`config.mk`:
```
export PLATFORM = ihp-sg13g2
export DESIGN_NAME = spi_scene_loader_flat
export DESIGN_NICKNAME = d
export VERILOG_FILES = /design/src/rtl/gpu_pkg.sv /design/src/rtl/spi_scene_loader_if.sv /design/src/rtl/spi_sync_edge.sv /design/src/rtl/spi_scene_loader.sv /design/src/flat_wrapper.sv
export SDC_FILE = /design/constraint.sdc
export NUM_CORES = 1
export LEC_CHECK = 0
export ABC_AREA = 1
export BUFFER_PORTS_ARGS = -buffer_cell sg13g2_buf_2
export CORE_MARGIN = 25
export CORE_UTILIZATION = 59
export CTS_BUF_LIST = sg13g2_buf_16
export DETAILED_ROUTE_END_ITERATION = 8
export PLACE_DENSITY = 0.82
export REMOVE_ABC_BUFFERS = 1
export SYNTH_ARGS = -nofsm -noshare
export SYNTH_HDL_FRONTEND = slang
export SYNTH_SLANG_ARGS = --single-unit
```
`constraint.sdc`:
```
create_clock -name clk -period 8.4 [get_ports clk]
set_input_delay 0.84 -clock clk [delete_from_list [all_inputs] [get_ports clk]]
set_output_delay 0.84 -clock clk [all_outputs]
set_load 0.1 [all_outputs]
```
`src/rtl/gpu_pkg.sv`:
```
// Shared GPU scene-loader definitions.
// Holds default scene widths, command-byte layout, record addressing, the
// FSM state encoding, and helpers that size and lay out a polygon record.
// Poly record layout (MSB first): enable, color, v0x, v0y, v1x, v1y, v2x, v2y.
package gpu_pkg;

    localparam int N_POLY_DEF = 2;
    localparam int WCOLOR_DEF = 6;
    localparam int WPX_DEF    = 10;
    localparam int WPY_DEF    = 9;

    localparam int CMD_READ = 7;   // command byte bit: 1 = read, 0 = write
    localparam int BG_ADDR  = 0;   // address of the 1-byte background record

    typedef enum logic [2:0] {
        ST_IDLE,
        ST_CMD,
        ST_WDATA,
        ST_RDATA,
        ST_DRAIN
    } state_t;

    // Payload bits of one polygon record.
    function automatic int rec_bits(int wc, int wx, int wy);
        return 1 + wc + 3 * (wx + wy);
    endfunction

    // Record length on the wire, padded up to whole bytes.
    function automatic int poly_bytes(int wc, int wx, int wy);
        return (rec_bits(wc, wx, wy) + 7) / 8;
    endfunction

    function automatic int off_enable(int wc, int wx, int wy);
        return wc + 3 * (wx + wy);
    endfunction

    function automatic int off_color(int wx, int wy);
        return 3 * (wx + wy);
    endfunction

    // Vertex v (0..2): v2 sits at the bottom of the record, v0 at the top.
    function automatic int off_vx(int v, int wx, int wy);
        return (2 - v) * (wx + wy) + wy;
    endfunction

    function automatic int off_vy(int v, int wx, int wy);
        return (2 - v) * (wx + wy);
    endfunction

endpackage

```
`src/rtl/spi_scene_loader_if.sv`:
```
// SPI bus between a host master and the scene loader.
// Signals: cs_in (active low), sck_in (mode 0), mosi_in (MSB first), miso_out.
// master: drives cs/sck/mosi and samples miso; slave: the reverse.
interface spi_scene_loader_if;
    logic cs_in;
    logic sck_in;
    logic mosi_in;
    logic miso_out;

    modport master (output cs_in, output sck_in, output mosi_in, input miso_out);
    modport slave  (input cs_in, input sck_in, input mosi_in, output miso_out);
endinterface

```
`src/rtl/spi_sync_edge.sv`:
```
// Brings the asynchronous SPI pins into the clk domain.
// Ports: clk/rst; cs_in, sck_in, mosi_in raw pins;
//        cs_s synchronised chip select, cs_rise/cs_fall and sck_rise/sck_fall
//        one-clk edge pulses, mosi_s synchronised data aligned with sck edges.
module spi_sync_edge (
    input  logic clk,
    input  logic rst,
    input  logic cs_in,
    input  logic sck_in,
    input  logic mosi_in,
    output logic cs_s,
    output logic cs_rise,
    output logic cs_fall,
    output logic sck_rise,
    output logic sck_fall,
    output logic mosi_s
);
    // [1:0] are the synchroniser stages, [2] remembers the previous value.
    logic [2:0] cs_q;
    logic [2:0] sck_q;
    logic [1:0] mosi_q;

    // cs resets to "selected" so a cs still held low after reset is never
    // mistaken for a fresh frame: the loader sits in DRAIN until a real rise.
    always_ff @(posedge clk or posedge rst) begin
        if (rst) begin
            cs_q   <= '0;
            sck_q  <= '0;
            mosi_q <= '0;
        end else begin
            // NOTE: sequential state uses non-blocking assignments so every
            // stage samples the previous cycle's value of its neighbour.
            cs_q   <= {cs_q[1:0], cs_in};
            sck_q  <= {sck_q[1:0], sck_in};
            mosi_q <= {mosi_q[0], mosi_in};
        end
    end

    assign cs_s     = cs_q[1];
    assign cs_rise  =  cs_q[1] & ~cs_q[2];
    assign cs_fall  = ~cs_q[1] &  cs_q[2];
    assign sck_rise =  sck_q[1] & ~sck_q[2];
    assign sck_fall = ~sck_q[1] &  sck_q[2];
    assign mosi_s   = mosi_q[1];
endmodule

```
`src/rtl/spi_scene_loader.sv`:
```
// SPI-slave scene-register front end with shadow/active double buffering.
// Ports: clk, rst (async, active high); spi (slave modport of the SPI bus);
//        en_load commits shadow -> active; *_out active scene fields, poly i
//        packed at [i*W +: W]; busy_out frame in progress; cmd_err_out
//        one-clk pulse on bad address or burst overrun.
module spi_scene_loader
    import gpu_pkg::*;
#(
    parameter int N_POLY = N_POLY_DEF,
    parameter int WCOLOR = WCOLOR_DEF,
    parameter int WPX    = WPX_DEF,
    parameter int WPY    = WPY_DEF
) (
    input  logic                     clk,
    input  logic                     rst,
    spi_scene_loader_if.slave        spi,
    input  logic                     en_load,
    output logic [WCOLOR-1:0]        bg_color_out,
    output logic [WCOLOR*N_POLY-1:0] poly_color_out,
    output logic [WPX*N_POLY-1:0]    v0_x_out,
    output logic [WPX*N_POLY-1:0]    v1_x_out,
    output logic [WPX*N_POLY-1:0]    v2_x_out,
    output logic [WPY*N_POLY-1:0]    v0_y_out,
    output logic [WPY*N_POLY-1:0]    v1_y_out,
    output logic [WPY*N_POLY-1:0]    v2_y_out,
    output logic [N_POLY-1:0]        poly_enable_out,
    output logic                     busy_out,
    output logic                     cmd_err_out
);
    localparam int RB    = rec_bits(WCOLOR, WPX, WPY);
    localparam int REC_W = 8 * poly_bytes(WCOLOR, WPX, WPY);
    localparam int CW    = $clog2(REC_W);
    localparam int IW    = (N_POLY > 1) ? $clog2(N_POLY) : 1;
    localparam logic [6:0] MAX_ADDR = 7'(N_POLY);

    logic cs_s, cs_rise, cs_fall, sck_rise, sck_fall, mosi;

    spi_sync_edge u_sync (
        .clk      (clk),
        .rst      (rst),
        .cs_in    (spi.cs_in),
        .sck_in   (spi.sck_in),
        .mosi_in  (spi.mosi_in),
        .cs_s     (cs_s),
        .cs_rise  (cs_rise),
        .cs_fall  (cs_fall),
        .sck_rise (sck_rise),
        .sck_fall (sck_fall),
        .mosi_s   (mosi)
    );

    state_t            state, state_nxt;
    logic [6:0]        addr, addr_nxt, rd_addr;
    logic [CW-1:0]     cnt, cnt_nxt, last_cnt;
    logic [REC_W-1:0]  sr, sr_nxt, rd_rec;    // shared in/out shift register
    logic [7:0]        cmd_byte;
    logic              miso_q, miso_nxt, err_nxt;

    logic [WCOLOR-1:0] sh_bg, sh_bg_nxt, act_bg;
    logic [RB-1:0]     sh_poly [N_POLY];
    logic [RB-1:0]     sh_poly_nxt [N_POLY];
    logic [RB-1:0]     act_poly [N_POLY];

    assign cmd_byte = {sr[6:0], mosi};
    assign last_cnt = (addr == 7'(BG_ADDR)) ? CW'(7) : CW'(REC_W - 1);

    // Shadow record presented for readback, left-aligned in the shifter with
    // pad bits zero. In CMD it is the start address, otherwise the next one.
    always_comb begin
        rd_addr = (state == ST_CMD) ? cmd_byte[6:0] : addr + 7'd1;
        rd_rec  = '0;
        if (rd_addr == 7'(BG_ADDR))
            rd_rec[REC_W-1 -: 8] = 8'(sh_bg);
        else if (rd_addr <= MAX_ADDR)
            rd_rec[RB-1:0] = sh_poly[IW'(rd_addr - 7'd1)];
    end

    always_ff @(posedge clk or posedge rst) begin
        if (rst) state <= ST_DRAIN;
        else     state <= state_nxt;
    end

    always_comb begin
        // NOTE: every output of this block gets a default first, so no path
        // leaves a value unassigned and no latch is inferred.
        state_nxt   = state;
        addr_nxt    = addr;
        cnt_nxt     = cnt;
        sr_nxt      = sr;
        miso_nxt    = miso_q;
        err_nxt     = 1'b0;
        sh_bg_nxt   = sh_bg;
        sh_poly_nxt = sh_poly;

        if (cs_rise) begin
            // Frame ends wherever it is; an unfinished record is dropped.
            state_nxt = ST_IDLE;
        end else begin
            unique case (state)
                ST_IDLE: if (cs_fall) begin
                    state_nxt = ST_CMD;
                    cnt_nxt   = '0;
                end
                ST_CMD: if (sck_rise) begin
                    sr_nxt  = {sr[REC_W-2:0], mosi};
                    cnt_nxt = cnt + CW'(1);
                    if (cnt == CW'(7)) begin
                        cnt_nxt  = '0;
                        addr_nxt = cmd_byte[6:0];
                        if (cmd_byte[6:0] > MAX_ADDR) begin
                            err_nxt   = 1'b1;
                            state_nxt = ST_DRAIN;
                        end else if (cmd_byte[CMD_READ]) begin
                            state_nxt = ST_RDATA;
                            sr_nxt    = rd_rec;
                            miso_nxt  = 1'b0;
                        end else begin
                            state_nxt = ST_WDATA;
                        end
                    end
                end
                ST_WDATA: if (sck_rise) begin
                    if (addr > MAX_ADDR) begin
                        err_nxt   = 1'b1;
                        state_nxt = ST_DRAIN;
                    end else begin
                        sr_nxt  = {sr[REC_W-2:0], mosi};
                        cnt_nxt = cnt + CW'(1);
                        if (cnt == last_cnt) begin
                            cnt_nxt  = '0;
                            addr_nxt = addr + 7'd1;
                            if (addr == 7'(BG_ADDR))
                                sh_bg_nxt = {sr[WCOLOR-2:0], mosi};
                            else
                                sh_poly_nxt[IW'(addr - 7'd1)] = {sr[RB-2:0], mosi};
                        end
                    end
                end
                ST_RDATA: begin
                    if (sck_fall) begin
                        miso_nxt = sr[REC_W-1];
                        sr_nxt   = {sr[REC_W-2:0], 1'b0};
                    end else if (sck_rise) begin
                        // Master sampling a bit beyond the last record is the overrun.
                        if (addr > MAX_ADDR) begin
                            err_nxt   = 1'b1;
                            state_nxt = ST_DRAIN;
                        end else begin
                            cnt_nxt = cnt + CW'(1);
                            if (cnt == last_cnt) begin
                                cnt_nxt  = '0;
                                addr_nxt = addr + 7'd1;
                                sr_nxt   = rd_rec;
                            end
                        end
                    end
                end
                ST_DRAIN: if (cs_s) state_nxt = ST_IDLE;
                default:  state_nxt = ST_DRAIN;
            endcase
        end
    end

    always_ff @(posedge clk or posedge rst) begin
        if (rst) begin
            addr        <= '0;
            cnt         <= '0;
            sr          <= '0;
            miso_q      <= 1'b0;
            cmd_err_out <= 1'b0;
            // NOTE: shadow and active banks are plain flops, not RAM, and the
            // rasteriser must see a defined scene after reset, so clear them.
            sh_bg       <= '0;
            act_bg      <= '0;
            sh_poly     <= '{default: '0};
            act_poly    <= '{default: '0};
        end else begin
            addr        <= addr_nxt;
            cnt         <= cnt_nxt;
            sr          <= sr_nxt;
            miso_q      <= miso_nxt;
            cmd_err_out <= err_nxt;
            sh_bg       <= sh_bg_nxt;
            sh_poly     <= sh_poly_nxt;
            // Commit takes the post-write shadow so a same-cycle write lands.
            if (en_load) begin
                act_bg   <= sh_bg_nxt;
                act_poly <= sh_poly_nxt;
            end
        end
    end

    assign spi.miso_out = (state == ST_RDATA) & miso_q;
    assign busy_out     = (state == ST_CMD) || (state == ST_WDATA) || (state == ST_RDATA);
    assign bg_color_out = act_bg;

    for (genvar i = 0; i < N_POLY; i++) begin : g_out
        assign poly_enable_out[i]               = act_poly[i][off_enable(WCOLOR, WPX, WPY)];
        assign poly_color_out[i*WCOLOR +: WCOLOR] = act_poly[i][off_color(WPX, WPY) +: WCOLOR];
        assign v0_x_out[i*WPX +: WPX] = act_poly[i][off_vx(0, WPX, WPY) +: WPX];
        assign v1_x_out[i*WPX +: WPX] = act_poly[i][off_vx(1, WPX, WPY) +: WPX];
        assign v2_x_out[i*WPX +: WPX] = act_poly[i][off_vx(2, WPX, WPY) +: WPX];
        assign v0_y_out[i*WPY +: WPY] = act_poly[i][off_vy(0, WPX, WPY) +: WPY];
        assign v1_y_out[i*WPY +: WPY] = act_poly[i][off_vy(1, WPX, WPY) +: WPY];
        assign v2_y_out[i*WPY +: WPY] = act_poly[i][off_vy(2, WPX, WPY) +: WPY];
    end
endmodule

```
`src/flat_wrapper.sv`:
```
// flat-port wrapper written by rule: the top's interface ports become plain ports
module spi_scene_loader_flat import gpu_pkg::*;
#(
    parameter int N_POLY = N_POLY_DEF,
    parameter int WCOLOR = WCOLOR_DEF,
    parameter int WPX    = WPX_DEF,
    parameter int WPY    = WPY_DEF
)
  (clk, rst, en_load, bg_color_out, poly_color_out, v0_x_out, v1_x_out, v2_x_out, v0_y_out, v1_y_out, v2_y_out, poly_enable_out, busy_out, cmd_err_out, spi_cs_in, spi_sck_in, spi_mosi_in, spi_miso_out);
  spi_scene_loader_if spi_i ();
  input  logic clk;
  input  logic rst;
  input  logic en_load;
  output logic [WCOLOR-1:0] bg_color_out;
  output logic [WCOLOR*N_POLY-1:0] poly_color_out;
  output logic [WPX*N_POLY-1:0] v0_x_out;
  output logic [WPX*N_POLY-1:0] v1_x_out;
  output logic [WPX*N_POLY-1:0] v2_x_out;
  output logic [WPY*N_POLY-1:0] v0_y_out;
  output logic [WPY*N_POLY-1:0] v1_y_out;
  output logic [WPY*N_POLY-1:0] v2_y_out;
  output logic [N_POLY-1:0] poly_enable_out;
  output logic busy_out;
  output logic cmd_err_out;
  input wire logic [$bits(spi_i.cs_in)-1:0] spi_cs_in;
  input wire logic [$bits(spi_i.sck_in)-1:0] spi_sck_in;
  input wire logic [$bits(spi_i.mosi_in)-1:0] spi_mosi_in;
  output wire logic [$bits(spi_i.miso_out)-1:0] spi_miso_out;
  assign spi_i.cs_in = spi_cs_in;
  assign spi_i.sck_in = spi_sck_in;
  assign spi_i.mosi_in = spi_mosi_in;
  assign spi_miso_out = spi_i.miso_out;
  spi_scene_loader #(.N_POLY(N_POLY), .WCOLOR(WCOLOR), .WPX(WPX), .WPY(WPY)) u_core (.clk(clk), .rst(rst), .spi(spi_i), .en_load(en_load), .bg_color_out(bg_color_out), .poly_color_out(poly_color_out), .v0_x_out(v0_x_out), .v1_x_out(v1_x_out), .v2_x_out(v2_x_out), .v0_y_out(v0_y_out), .v1_y_out(v1_y_out), .v2_y_out(v2_y_out), .poly_enable_out(poly_enable_out), .busy_out(busy_out), .cmd_err_out(cmd_err_out));
endmodule
```
`ihp-sg13g2_excerpts/config.mk`:
```
# Excerpt of ihp-sg13g2/config.mk
# The design's config.mk overrides what is set with ?=.
export DONT_USE_CELLS += \
sg13g2_lgcp_1 \
sg13g2_sighold \
sg13g2_slgcp_1 \
sg13g2_dfrbp_2
export IO_PLACER_V ?= Metal2
export IO_PLACER_H ?= Metal3
export CORE_MARGIN ?= 17.5
export PLACE_DENSITY ?= 0.65
export MIN_ROUTING_LAYER    ?= Metal2
export MAX_ROUTING_LAYER    ?= Metal5
```
`ihp-sg13g2_excerpts/tech.lef`:
```
# Excerpt of ihp-sg13g2/lef/sg13g2_tech.lef
LAYER Metal2
  TYPE ROUTING ;
  DIRECTION VERTICAL ;
  PITCH 0.48 ;
  WIDTH 0.20 ;
END Metal2
LAYER Metal3
  TYPE ROUTING ;
  DIRECTION HORIZONTAL ;
  PITCH 0.42 ;
  WIDTH 0.20 ;
END Metal3
LAYER Metal4
  TYPE ROUTING ;
  DIRECTION VERTICAL ;
  PITCH 0.48 ;
  WIDTH 0.20 ;
END Metal4
LAYER Metal5
  TYPE ROUTING ;
  DIRECTION HORIZONTAL ;
  PITCH 0.42 ;
  WIDTH 0.20 ;
END Metal5
# Excerpt of ihp-sg13g2/lef/sg13g2_stdcell.lef
SITE CoreSite
  CLASS CORE ;
  SIZE 0.48 BY 3.78 ;
END CoreSite
```
`ihp-sg13g2_excerpts/setRC.tcl`:
```
# Excerpt of ihp-sg13g2/setRC.tcl
# kohm/um and pF/um, for estimates until the routed wires are extracted.
set_layer_rc -layer Metal2 -resistance 2.53519E-03 -capacitance 1.69121E-04
set_layer_rc -layer Metal3 -resistance 1.54329E-03 -capacitance 1.82832E-04
set_layer_rc -layer Metal4 -resistance 6.31424E-04 -capacitance 1.66454E-04
set_layer_rc -layer Metal5 -resistance 6.84051E-04 -capacitance 8.57431E-05
set_wire_rc -signal -resistance 2.07259E-03 -capacitance 1.73072E-04
set_wire_rc -clock -resistance 2.48603E-03 -capacitance 1.44812E-04
```
`ihp-sg13g2_excerpts/cells.lib`:
```
/* Parts of the Liberty data used for synthesis and timing (excerpt, values as in the source).
   Cells: for some kinds of gate, the type with the most instances after synthesis (run 1). It also
   covers part of the worst setup path after synthesis (run 1). Some of that path's arcs have their
   delay table, with only the index points near the path's slews and loads. Other cells, attributes
   and tables are omitted. */
/* ihp-sg13g2/lib/sg13g2_stdcell_typ_1p20V_25C.lib */
library (sg13g2_stdcell_typ_1p20V_25C) {
  delay_model : table_lookup;
  capacitive_load_unit (1,pf);
  leakage_power_unit : "1pW";
  time_unit : "1ns";
  voltage_unit : "1V";
  nom_temperature : 25;
  nom_voltage : 1.2;
  operating_conditions (sg13g2_stdcell_typ_1p20V_25C) {
    process : 1;
    temperature : 25;
    voltage : 1.2;
  }
  lu_table_template (TIMING_DELAY_7x7ds1) {
    variable_1 : input_net_transition;
    variable_2 : total_output_net_capacitance;
  }
  cell (sg13g2_a21oi_1) {
    area : 9.072;
    cell_leakage_power : 114.477;
    pin (Y) {
      direction : "output";
      function : "!((A1*A2)+B1)";
      max_capacitance : 0.3;
    }
    pin (A1) {
      direction : "input";
      capacitance : 0.00301392;
    }
    pin (A2) {
      direction : "input";
      capacitance : 0.00304949;
    }
    pin (B1) {
      direction : "input";
      capacitance : 0.00287829;
    }
  }
  cell (sg13g2_dfrbpq_1) {
    area : 48.9888;
    cell_leakage_power : 510.516;
    pin (Q) {
      direction : "output";
      function : "IQ";
      max_capacitance : 0.3;
      timing () {
        related_pin : "CLK";
        timing_sense : non_unate;
        timing_type : rising_edge;
        cell_rise (TIMING_DELAY_7x7ds1) {
          index_1 ("0.0186, 0.0966");
          index_2 ("0.001, 0.0234, 0.039");
          values ( \
            "0.156312, 0.221556, 0.264872", \
            "0.193883, 0.259702, 0.303134" \
          );
        }
      }
    }
    pin (CLK) {
      direction : "input";
      capacitance : 0.00276968;
    }
    pin (D) {
      direction : "input";
      capacitance : 0.00141962;
    }
    pin (RESET_B) {
      direction : "input";
      capacitance : 0.00508666;
    }
    ff (IQ,IQN) {
      clear : "RESET_B'";
      clocked_on : "CLK";
      next_state : "D";
    }
  }
  cell (sg13g2_inv_1) {
    area : 5.4432;
    pin (Y) {
      direction : "output";
      function : "!(A)";
      max_capacitance : 0.3;
      timing () {
        related_pin : "A";
        timing_sense : negative_unate;
        timing_type : combinational;
        cell_fall (TIMING_DELAY_7x7ds1) {
          index_1 ("0.0186, 0.0966, 0.174, 0.3294");
          index_2 ("0.001, 0.0234, 0.039");
          values ( \
            "0.0198838, 0.0721482, 0.106608", \
            "0.0396842, 0.11785, 0.155482", \
            "0.0504068, 0.151895, 0.196172", \
            "0.0639681, 0.20284, 0.259958" \
          );
        }
      }
    }
    pin (A) {
      direction : "input";
      capacitance : 0.00286745;
    }
  }
  cell (sg13g2_nand2_1) {
    area : 7.2576;
    cell_leakage_power : 81.2456;
    pin (Y) {
      direction : "output";
      function : "!(A*B)";
      max_capacitance : 0.3;
    }
    pin (A) {
      direction : "input";
      capacitance : 0.00288593;
    }
    pin (B) {
      direction : "input";
      capacitance : 0.00297812;
    }
  }
  cell (sg13g2_nand2_2) {
    area : 10.8864;
    pin (Y) {
      direction : "output";
      function : "!(A*B)";
      max_capacitance : 0.6;
      timing () {
        related_pin : "B";
        timing_sense : negative_unate;
        timing_type : combinational;
        cell_fall (TIMING_DELAY_7x7ds1) {
          index_1 ("0.0186, 0.0966");
          index_2 ("0.001, 0.0468");
          values ( \
            "0.0335398, 0.133185", \
            "0.0573555, 0.170153" \
          );
        }
      }
    }
    pin (A) {
      direction : "input";
      capacitance : 0.00559162;
    }
    pin (B) {
      direction : "input";
      capacitance : 0.00571313;
    }
  }
  cell (sg13g2_nor2_1) {
    area : 7.2576;
    pin (Y) {
      direction : "output";
      function : "!(A+B)";
      max_capacitance : 0.3;
      timing () {
        related_pin : "B";
        timing_sense : negative_unate;
        timing_type : combinational;
        cell_rise (TIMING_DELAY_7x7ds1) {
          index_1 ("0.0186, 0.0966");
          index_2 ("0.001, 0.0234, 0.039");
          values ( \
            "0.0354437, 0.167884, 0.257977", \
            "0.0583183, 0.203188, 0.293381" \
          );
        }
      }
    }
    pin (A) {
      direction : "input";
      capacitance : 0.00304068;
    }
    pin (B) {
      direction : "input";
      capacitance : 0.00291906;
    }
  }
  cell (sg13g2_nor2b_1) {
    area : 9.072;
    pin (Y) {
      direction : "output";
      function : "!(A+!B_N)";
      max_capacitance : 0.3;
      timing () {
        related_pin : "A";
        timing_sense : negative_unate;
        timing_type : combinational;
        cell_rise (TIMING_DELAY_7x7ds1) {
          index_1 ("0.0186, 0.0966, 0.174");
          index_2 ("0.0648, 0.108");
          values ( \
            "0.406608, 0.655046", \
            "0.442558, 0.691437", \
            "0.477004, 0.725775" \
          );
        }
      }
    }
    pin (A) {
      direction : "input";
      capacitance : 0.00292348;
    }
    pin (B_N) {
      direction : "input";
      capacitance : 0.00226593;
    }
  }
  cell (sg13g2_o21ai_1) {
    area : 9.072;
    cell_leakage_power : 126.64;
    pin (Y) {
      direction : "output";
      function : "!((A1+A2)*B1)";
      max_capacitance : 0.3;
    }
    pin (A1) {
      direction : "input";
      capacitance : 0.00337155;
    }
    pin (A2) {
      direction : "input";
      capacitance : 0.0033406;
    }
    pin (B1) {
      direction : "input";
      capacitance : 0.00320963;
    }
  }
}
```
# --- The excerpt's cells in the synthesized netlist (run 1) ---
synth_cell_usage:
  columns: ["lib_cell", "count", "total_area_um2"]
  rows:
  - ["nand2_1", 462, 3353.0]
  - ["dfrbpq_1", 358, 17538.0]
  - ["o21ai_1", 219, 1986.8]
  - ["a21oi_1", 173, 1569.5]
  - ["inv_1", 168, 914.5]
  - ["nor2_1", 98, 711.2]
  - ["nor2b_1", 71, 644.1]
  - ["nand2_2", 5, 54.4]
  - ["other types (22)", 260, 2953.8]
  - ["all cells", 1814, 29725.3]

# --- Worst setup path after synthesis (run 1), arc by arc ---
# No wires, ideal clock.
synth_launch:
  kind: "register -> output"
  launch_clk_at_ns: 0.0000
synth_arcs:
  columns: ["lib_cell", "pins", "edge_in_out", "input_slew_ns", "fanout", "output_load_pF", "cell_delay_ns", "t_out_ns"]
  rows:
  - ["dfrbpq_1", "CLK->Q", "rise->rise", 0.0000, 4, 0.0150, 0.1880, 0.1880]
  - ["nand2_2", "B->Y", "rise->fall", 0.0708, 8, 0.0228, 0.1010, 0.2890]
  - ["nor2_1", "B->Y", "fall->rise", 0.0832, 3, 0.0088, 0.1039, 0.3929]
  - ["inv_1", "A->Y", "rise->fall", 0.0994, 2, 0.0057, 0.0565, 0.4494]
  - ["nor2b_1", "A->Y", "fall->rise", 0.0388, 1, 0.1000, 0.6184, 1.0679]
synth_path_end:
  arrival_ns: 1.0679
  t_required_ns: 7.5600
  setup_slack_ns: 6.4921

==> run summary, run 1 <==
For this run, the detailed router's first-pass iteration total came to 5. In the final layout, the share of cells above drive strength 1 is 0.1355. Clock skew on the completed layout was measured at 0.007641 ns. The flop-to-flop setup slack came out at around 5.7 ns. STA classifies the critical path endpoint as an async pin. Setup repair after global routing left no endpoint under its margin. The max-slew headroom at the worst pin is 0.8031.

The number of post-CTS setup repair buffers is 0. The die footprint is 0.07533 mm2. The routed design could run at a clock period as short as approximately 2.8 ns. The final clock period utilization by the worst path came out at 0.3321. The number of pins with negative max-slew slack in the final report came out at 0.

The number of max-fanout violations in the final report was 0. The number of remaining DRC errors came out at 0. The pre-CTS setup slack came out at 5.302 ns. The number of levels in the clock H-tree is 3. The die height came out at 274.5 um. On the critical path, the stage with the largest delay is an instance of sg13g2_buf_1. The horizontal extent of the die came out at 274.5 um. The number of sinks driven by the clock tree is around 360. The congestion estimate from routability-driven global placement came to around 0.51. Dividing total power by cell area gives a power density of between 100 and 150 mW/mm2.

The maximum clock insertion buffer count is 3. In this run, post-CTS repair resized a total of 0 instances. The flow ran to the end, and the final reports show no timing, DRC or antenna violations. The worst hold path stage count came out at 0. In this run the most critical hold path is launched from u_core.u_sync.sck_q[0]. The clock tree root driver cell is sg13g2_buf_16. The gate count after technology mapping is 1814. The CTS buffer count came out at 54.

The number of antenna diodes in the final layout is 0. The worst min-delay path category is reg2reg. The tap cell count came out at 0. The routed via count divided by cell count came out at 6.187. Wires add up to 55.28 mm. The source-to-sink clock delay at the later pin of the worst-skew pair is approximately 0.27 ns. Hold repair after CTS inserted 0 buffers. The post-synthesis cell area is a little under 0.03 mm2.

The number of endpoints with negative hold slack in the final report is 0. The synthesized netlist contains 30 unique library cells. The mean instance size in the synthesized netlist is around 16 um2. The final-stage net count came out at 2108. Setup total negative slack on the finished layout was measured at 0 ns. The biggest cell delay along the critical path is 0.26 ns. Entering global routing, the biggest net connects 9 pins. The total of max-cap violations is 0. Summed over all cells, the static leakage comes to 1.184 uW. The via count of the first global-routing pass was ~13000. By instance count, the cell type seen most on the critical path is sg13g2_buf_1. Global routing finished with a remaining overflow of 0.

Detailed placement finished with a half-perimeter wire length of between 40 and 50 mm. The total of flip-flops plus latches after synthesis came out at 358. The floorplan has 58 rows.

The I/O pin count came out at 143. The top achievable clock speed is 358.4 MHz. In this run the worst path has a maximum fanout of 8. The final setup violation count came out at 0. The worst setup slack after layout is 5.610 ns. The worst setup path is of the in2async kind. In this run the critical register-to-register path is launched from u_core.state[2]. The relative area change from synthesis to final layout came out at 14.06%.

The total via count in the routed design came out at 13020. The number of antenna violations at the first check in global routing is 0. The total track usage is 0.09391. The count of input and output buffers is 142. The first-pass GRT wire length is 87.44 mm. The worst register-to-register path ends at u_core.sr[19]. The violation count after the first detailed-route iteration is 732.

The worst endpoint data arrival time is a little under 3 ns. The total core area came out at 0.04904 mm2. The endpoint with the worst hold slack is u_core.u_sync.sck_q[1]. The slew at the pin closest to its max-slew limit is 0.4936 ns. The post-route antenna net violation count is 0. The initial utilization of the core area, before any placement, comes to 0.6061. The average detailed-routed wire length per instance came out at around 26 um. TritonCTS built the clock tree. The share of synthesized area occupied by flip-flops and latches came out at 0.5900.

The peak supply drop came out at ~0.0034 V. The critical path goes through buf_2 -> inv_1 -> buf_1 -> buf_1 -> buf_1 -> buf_1 -> buf_1 -> buf_1 -> buf_1 -> buf_1. The required time at the endpoint of the critical path came out at between 8 and 9 ns.

The clock slew seen by the registers of the worst setup and hold paths is 0.02 ns. The yosys synthesis warning count came out at 1. The worst setup path is launched from an input port. The number of cells on the worst reg-to-reg path came out at 14.
==> synthesized netlist by cell type (all sizes together) <==
cell type  instances  area share
nand3             20      0.0061
nor4               2     0.00073
and2               2     0.00061
nor2b             73       0.023
nand4              2     0.00073
a21oi            204       0.068
nor2             106       0.027
mux2               2      0.0012
buf              106       0.038
nor3              13      0.0052
xnor2              2     0.00098
a21o               2     0.00085
xor2               1     0.00049
o21ai            219       0.067
a22oi              1     0.00036
inv              172       0.032
nand2b            62       0.024
dfrbpq           358        0.59
nand2            467        0.11
==> power by group <==
group          internal, uW  switching [uW]
logic                   133             349
clock network           987             492
registers              2460            76.0
total                  3580             917
==> registers in the layout, summed over array words and instances, names as in the netlist <==
signal                  cells
u_core.sh_bg                6
u_core.sr                  64
u_core.cmd_err_out          1
u_core.poly_color_out      12
u_core.addr                 7
u_core.u_sync.mosi_q        2
u_core.v1_y_out            18
u_core.v2_y_out            18
u_core.u_sync.sck_q         3
u_core.cnt                  6
u_core.state                3
u_core.v2_x_out            20
u_core.miso_q               1
u_core.bg_color_out         6
u_core.v0_y_out            18
u_core.v1_x_out            20
u_core.u_sync.cs_q          3
u_core.v0_x_out            20
u_core.sh_poly            128
u_core.poly_enable_out      2
==> metrics by stage <==
stage / cell area, um2 / utilization / instances / power, uW / hold WS, ns
finish: 33910 / 0.6914 / 2104 / 4500 / 0.1957
global route: 33910 / 0.6914 / 2104 / 4630 / 0.1978
CTS: 33910 / 0.6914 / 2104 / 4497 / 0.1959
detailed placement: 31310 / 0.6385 / 2046 / 3022 / 0.1868
global placement: 31310 / 0.6385 / 2046 / 3000 / 0.1888
floorplan: 28600 / - / 1708 / 2887 / 0.1836
==> how the worst max path moves through the flow <==
stage	to	from	slack, ns
floorplan	u_core.addr[0]	rst	1.32
global placement	u_core.v0_x_out[0]	rst	5.45
detailed placement	u_core.sh_poly[111]	rst	5.30
CTS	u_core.sr[47]	rst	5.61
global route	u_core.sr[19]	u_core.state[0]	5.45
finish	u_core.sh_poly[47]	rst	5.61
==> per-layer routing <==
metal | GRT usage | vias to the layer above | wire length, um
Metal1 | - | 6636 | -
Metal2 | 0.2420 | 6036 | 30190
Metal3 | 0.1434 | 343 | 23340
Metal4 | 0.0003370 | 2 | 1741
Metal5 | 0 | - | 8
==> area by class of cell <==
type / count / area [um2]
Inverter: 172 / 943.5
Clock buffer: 57 / 2586
Timing Repair Buffer: 338 / 2711
Fill cell: 2190 / 15130
Sequential cell: 358 / 17540
Clock inverter: 1 / 7.258
Multi-Input combinational cell: 1178 / 10120
==> layout by cell type (no fill, tap or decap), types with 2 or more instances in the layout <==
master	count
sg13g2_nor3_1	8
sg13g2_inv_1	168
sg13g2_nor2_1	98
sg13g2_nand3_1	20
sg13g2_nand4_1	2
sg13g2_xnor2_1	2
sg13g2_a21o_1	2
sg13g2_mux2_1	2
sg13g2_nor2b_2	2
sg13g2_nand2_1	462
sg13g2_a21oi_1	173
sg13g2_buf_1	196
sg13g2_inv_2	5
sg13g2_nor2b_1	71
sg13g2_buf_16	57
sg13g2_dfrbpq_1	358
sg13g2_o21ai_1	219
sg13g2_nor3_2	5
sg13g2_nor4_1	2
sg13g2_nand2b_1	32
sg13g2_nand2b_2	30
sg13g2_a21oi_2	31
sg13g2_buf_2	142
sg13g2_nand2_2	5
sg13g2_nor2_2	8
sg13g2_and2_1	2
==> cell families (layout without fill, tap and decap cells) <==
family,count (synthesis),count (layout),share of synthesized area
and+or+nand+nor,747,747,0.2018
AOI/OAI and AO/OA,426,426,0.1360
DFF,358,358,0.5900
buffers and inverters,278,568,0.06952
xor gates and xnor gates,3,3,0.001465
muxes,2,2,0.001221
==> critical path, delay by kind of cell <==
family | cells | cell delay [ns]
buf+inv | 10 | 2.04
Power figures use the tool's default switching activity.
==> run 2: changes to the inputs <==
Clock period 8.4 ns to 2.9 ns, I/O delays scaled along.
==> run 2 against run 1 <==
Setup slack got worse by 5.0 ns. Sequential share of layout area fell by 0.20 points. Combinational power increased to 2.9 times the previous value. Via count increased by 0.58%. Non-clock buffer count grew 16. Critical path type is now reg2reg. Largest cell class unchanged.
==> run summary, run 2 (same netlist as run 1, synthesis figures left out) <==
The run finished with clean final reports. Summed over all nets, wire length on Metal3 after detailed routing comes to 22.92 mm. The number of antenna violations at the first check in global routing came to 0. The start point of the worst hold path is spi_sck_in. The total non-filler cell area in the finished layout is 0.03404 mm2.

The number of endpoints with negative hold slack in the final report was 0. Tracing the worst setup path back leads to its startpoint at u_core.state[2]. In the layout the commonest cells are 462 x sg13g2_nand2_1, 358 x sg13g2_dfrbpq_1, 219 x sg13g2_o21ai_1. The placement-stage cell area came out at approximately 0.031 mm2. The total area inside the core boundary comes to 0.04904 mm2.

The number of pins with negative max-slew slack in the final report came out at 0. The minimum clock period is 2.250 ns. The share of total power dissipated in sequential elements is 0.565.

The required time at the endpoint of the critical path is 3.05 ns. The master of the slowest instance on the critical path is sg13g2_nand3_1. The switching power share of the total is 0.2029. The remaining global-route overflow came out at 0. Counting every sink on the clock net gives 358.

The portion of total power attributed to the clock network came out at 0.329. Clock tree synthesis inserted a total of 54 buffers. The total of max-cap violations is 0. Power spread over the standard cell area amounts to approximately 380 mW/mm2.

The internal power contribution came out at 10380 uW. After layout, the worst setup slack is approximately 0.65 ns. After legalization and detailed placement, the total HPWL measured 41.57 mm.

Leaving out fill and tap cells, the most frequent cell in the layout is sg13g2_nand2_1. The total iterations of the first detailed-routing run is 5. The reported net switching power came out at 2643 uW. From synthesis to final layout, the design area changed by 14.51%. Static timing analysis puts the maximum clock frequency at about 440 MHz.

The number of hold buffers added after cts came out at 0. TritonCTS built the clock tree. The worst setup path is captured at a flip-flop.

The final-layout setup total negative slack is 0 ns. The floorplan row count came out at 58. The via count of the first global-routing pass is 13170. The number of antenna repair diodes is 0. The final-stage net count came out at roughly 2100. The count of cells resized by post-cts repair came out at 0. The peak supply drop is 0.01532 V. The number of levels in the clock H-tree is 3. The overall power is ~13000 uW. The number of max-fanout violations in the final report came out at 0. The tightest hold margin came out at 0.1086 ns. At the pin with the least slew margin, the transition time is 0.4077 ns.

On the worst path, the slowest cell contributes a delay of around 0.22 ns. The average detailed-routed wire length per instance is roughly 26 um. The worst setup path is of the reg2reg kind. The largest driver fanout on the critical path came out at 8. The total track usage came out at 0.09342. The tree is rooted in a sg13g2_buf_16.

In the detailed route, the total length drawn on Metal4 is 2.009 mm. The horizontal extent of the die came out at ~270 um. The cell repeated most along the worst path is sg13g2_buf_1. The number of post-CTS setup repair buffers is 0.

The largest registers in the layout are u_core.sh_poly (128), u_core.sr (64). 143 I/O pins were placed. Clock-pin slew was measured on the worst setup and hold paths at 0.02 ns. The highest routed metal layer is Metal5. The tap cell count came out at 0. Counting along the longest clock path gives a buffer depth of 3.

The post-route antenna net violation count came out at 0. The starting utilization of the core area is 0.6061. The routed via count divided by cell count came out at 6.176. The pin count of the biggest net entering global routing is 9. The floorplan step defined a die boundary enclosing about 0.075 mm2.

The total via count in the routed design is 13090. The number of flip-flops under the largest register name came out at 128. The routed wire length is 55.04 mm. The worst min-delay path category is in2reg.

At the end of routability-driven placement, the weighted congestion stood at between 0.4 and 0.5. Setup violations remaining at the end of the flow were counted as 0. During placement, the flow inserted port buffers numbering 142. Counting flops per register, the top entry is u_core.sh_poly. At the worst endpoint, the arrival time is around 2.4 ns. In the finished design, the share of the clock period the worst path needs comes to 0.7759. The leakage power came out at 1.166 uW. The final worst clock skew came out at 0.008132 ns. For this block, wires on Metal2 add up to 30.11 mm.

Measured along the y axis, the die boundary spans ~270 um. The startpoint identified for the worst register-to-register timing path is u_core.state[2]. The first routing iteration left 658 violations. The source-to-sink clock delay at the later pin of the worst-skew pair is 0.27 ns. Setup repair after global routing left no endpoint under its margin. The number of remaining DRC errors came out at 0. The first-pass GRT wire length came out at 87.21 mm.

Of the total power, combinational logic draws 0.106. Walking the worst path, the cells encountered are nand3_1 -> inv_2 -> nor2_1 -> nor2_1 -> buf_1 -> buf_1 -> buf_1 -> buf_1 -> buf_1 -> buf_1 -> nor2b_1 -> a21oi_1 -> nand2b_2 -> a21oi_2. The worst setup path is launched from a flip-flop. The pre-CTS setup slack came out at 0.7049 ns. The worst pin sits at a relative slew slack of 0.8374. In the final layout, the share of cells above drive strength 1 is 0.1373.
-- run 2: cell count changes in the layout (fill, tap and decap cells not counted), sizes merged --
cell / change
buf: +16
-- run 2: path summary, 6_finish.rpt --
path | endpoint | slack [ns] | cells past startpoint
max | u_core.sr[13] | 0.65 | 14
min | u_core.u_sync.sck_q[0] | 0.11 | 1
max reg2reg | u_core.sr[13] | 0.65 | 14
min reg2reg | u_core.u_sync.mosi_q[1] | 0.20 | 0
max in group asynchronous | u_core.v0_y_out[17] | 1.65 | 6
min in group asynchronous | u_core.sr[57] | 0.48 | 3
-- run 2: layout make-up --
class / instances / area (um2)
Clock inverter: 1 / 7.258
Inverter: 172 / 943.5
Timing Repair Buffer: 354 / 2843
Sequential cell: 358 / 17540
Clock buffer: 57 / 2586
Fill cell: 2214 / 15000
Multi-Input combinational cell: 1178 / 10120
-- run 2: per-layer routing --
| metal | up-vias | track usage |
|---|---|---|
| Metal1 | 6652 | - |
| Metal2 | 6083 | 0.2425 |
| Metal3 | 356 | 0.1398 |
| Metal4 | 2 | 0.002078 |
| Metal5 | - | 0 |
-- run 2: worst max-delay path: cells and delay by family (launching register included) --
family,cells,cell delay (ns)
and+or+nand+nor,5,0.60
DFF,1,0.21
AOI/OAI and AO/OA,2,0.11
buffers and inverters,7,1.20
-- run 2: stage by stage --
stage | util | instances
final | 0.6941 | 2120
after global routing | 0.6941 | 2120
after CTS | 0.6941 | 2120
after floorplan | - | 1708
after detailed placement | 0.6412 | 2062
after global placement | 0.6412 | 2062
-- run 2: power by group through the flow --
| stage | Combinational [uW] | Sequential [uW] | Clock [uW] |
|---|---|---|---|
| 2_1_floorplan | 918 | 7440 | 0 |
| 3_3_place_gp | 1300 | 7390 | 0 |
| 3_5_place_dp | 1350 | 7400 | 0 |
| 4_1_cts | 1370 | 7350 | 4300 |
| 5_1_grt | 1550 | 7390 | 4470 |
| 6_report | 1390 | 7350 | 4280 |
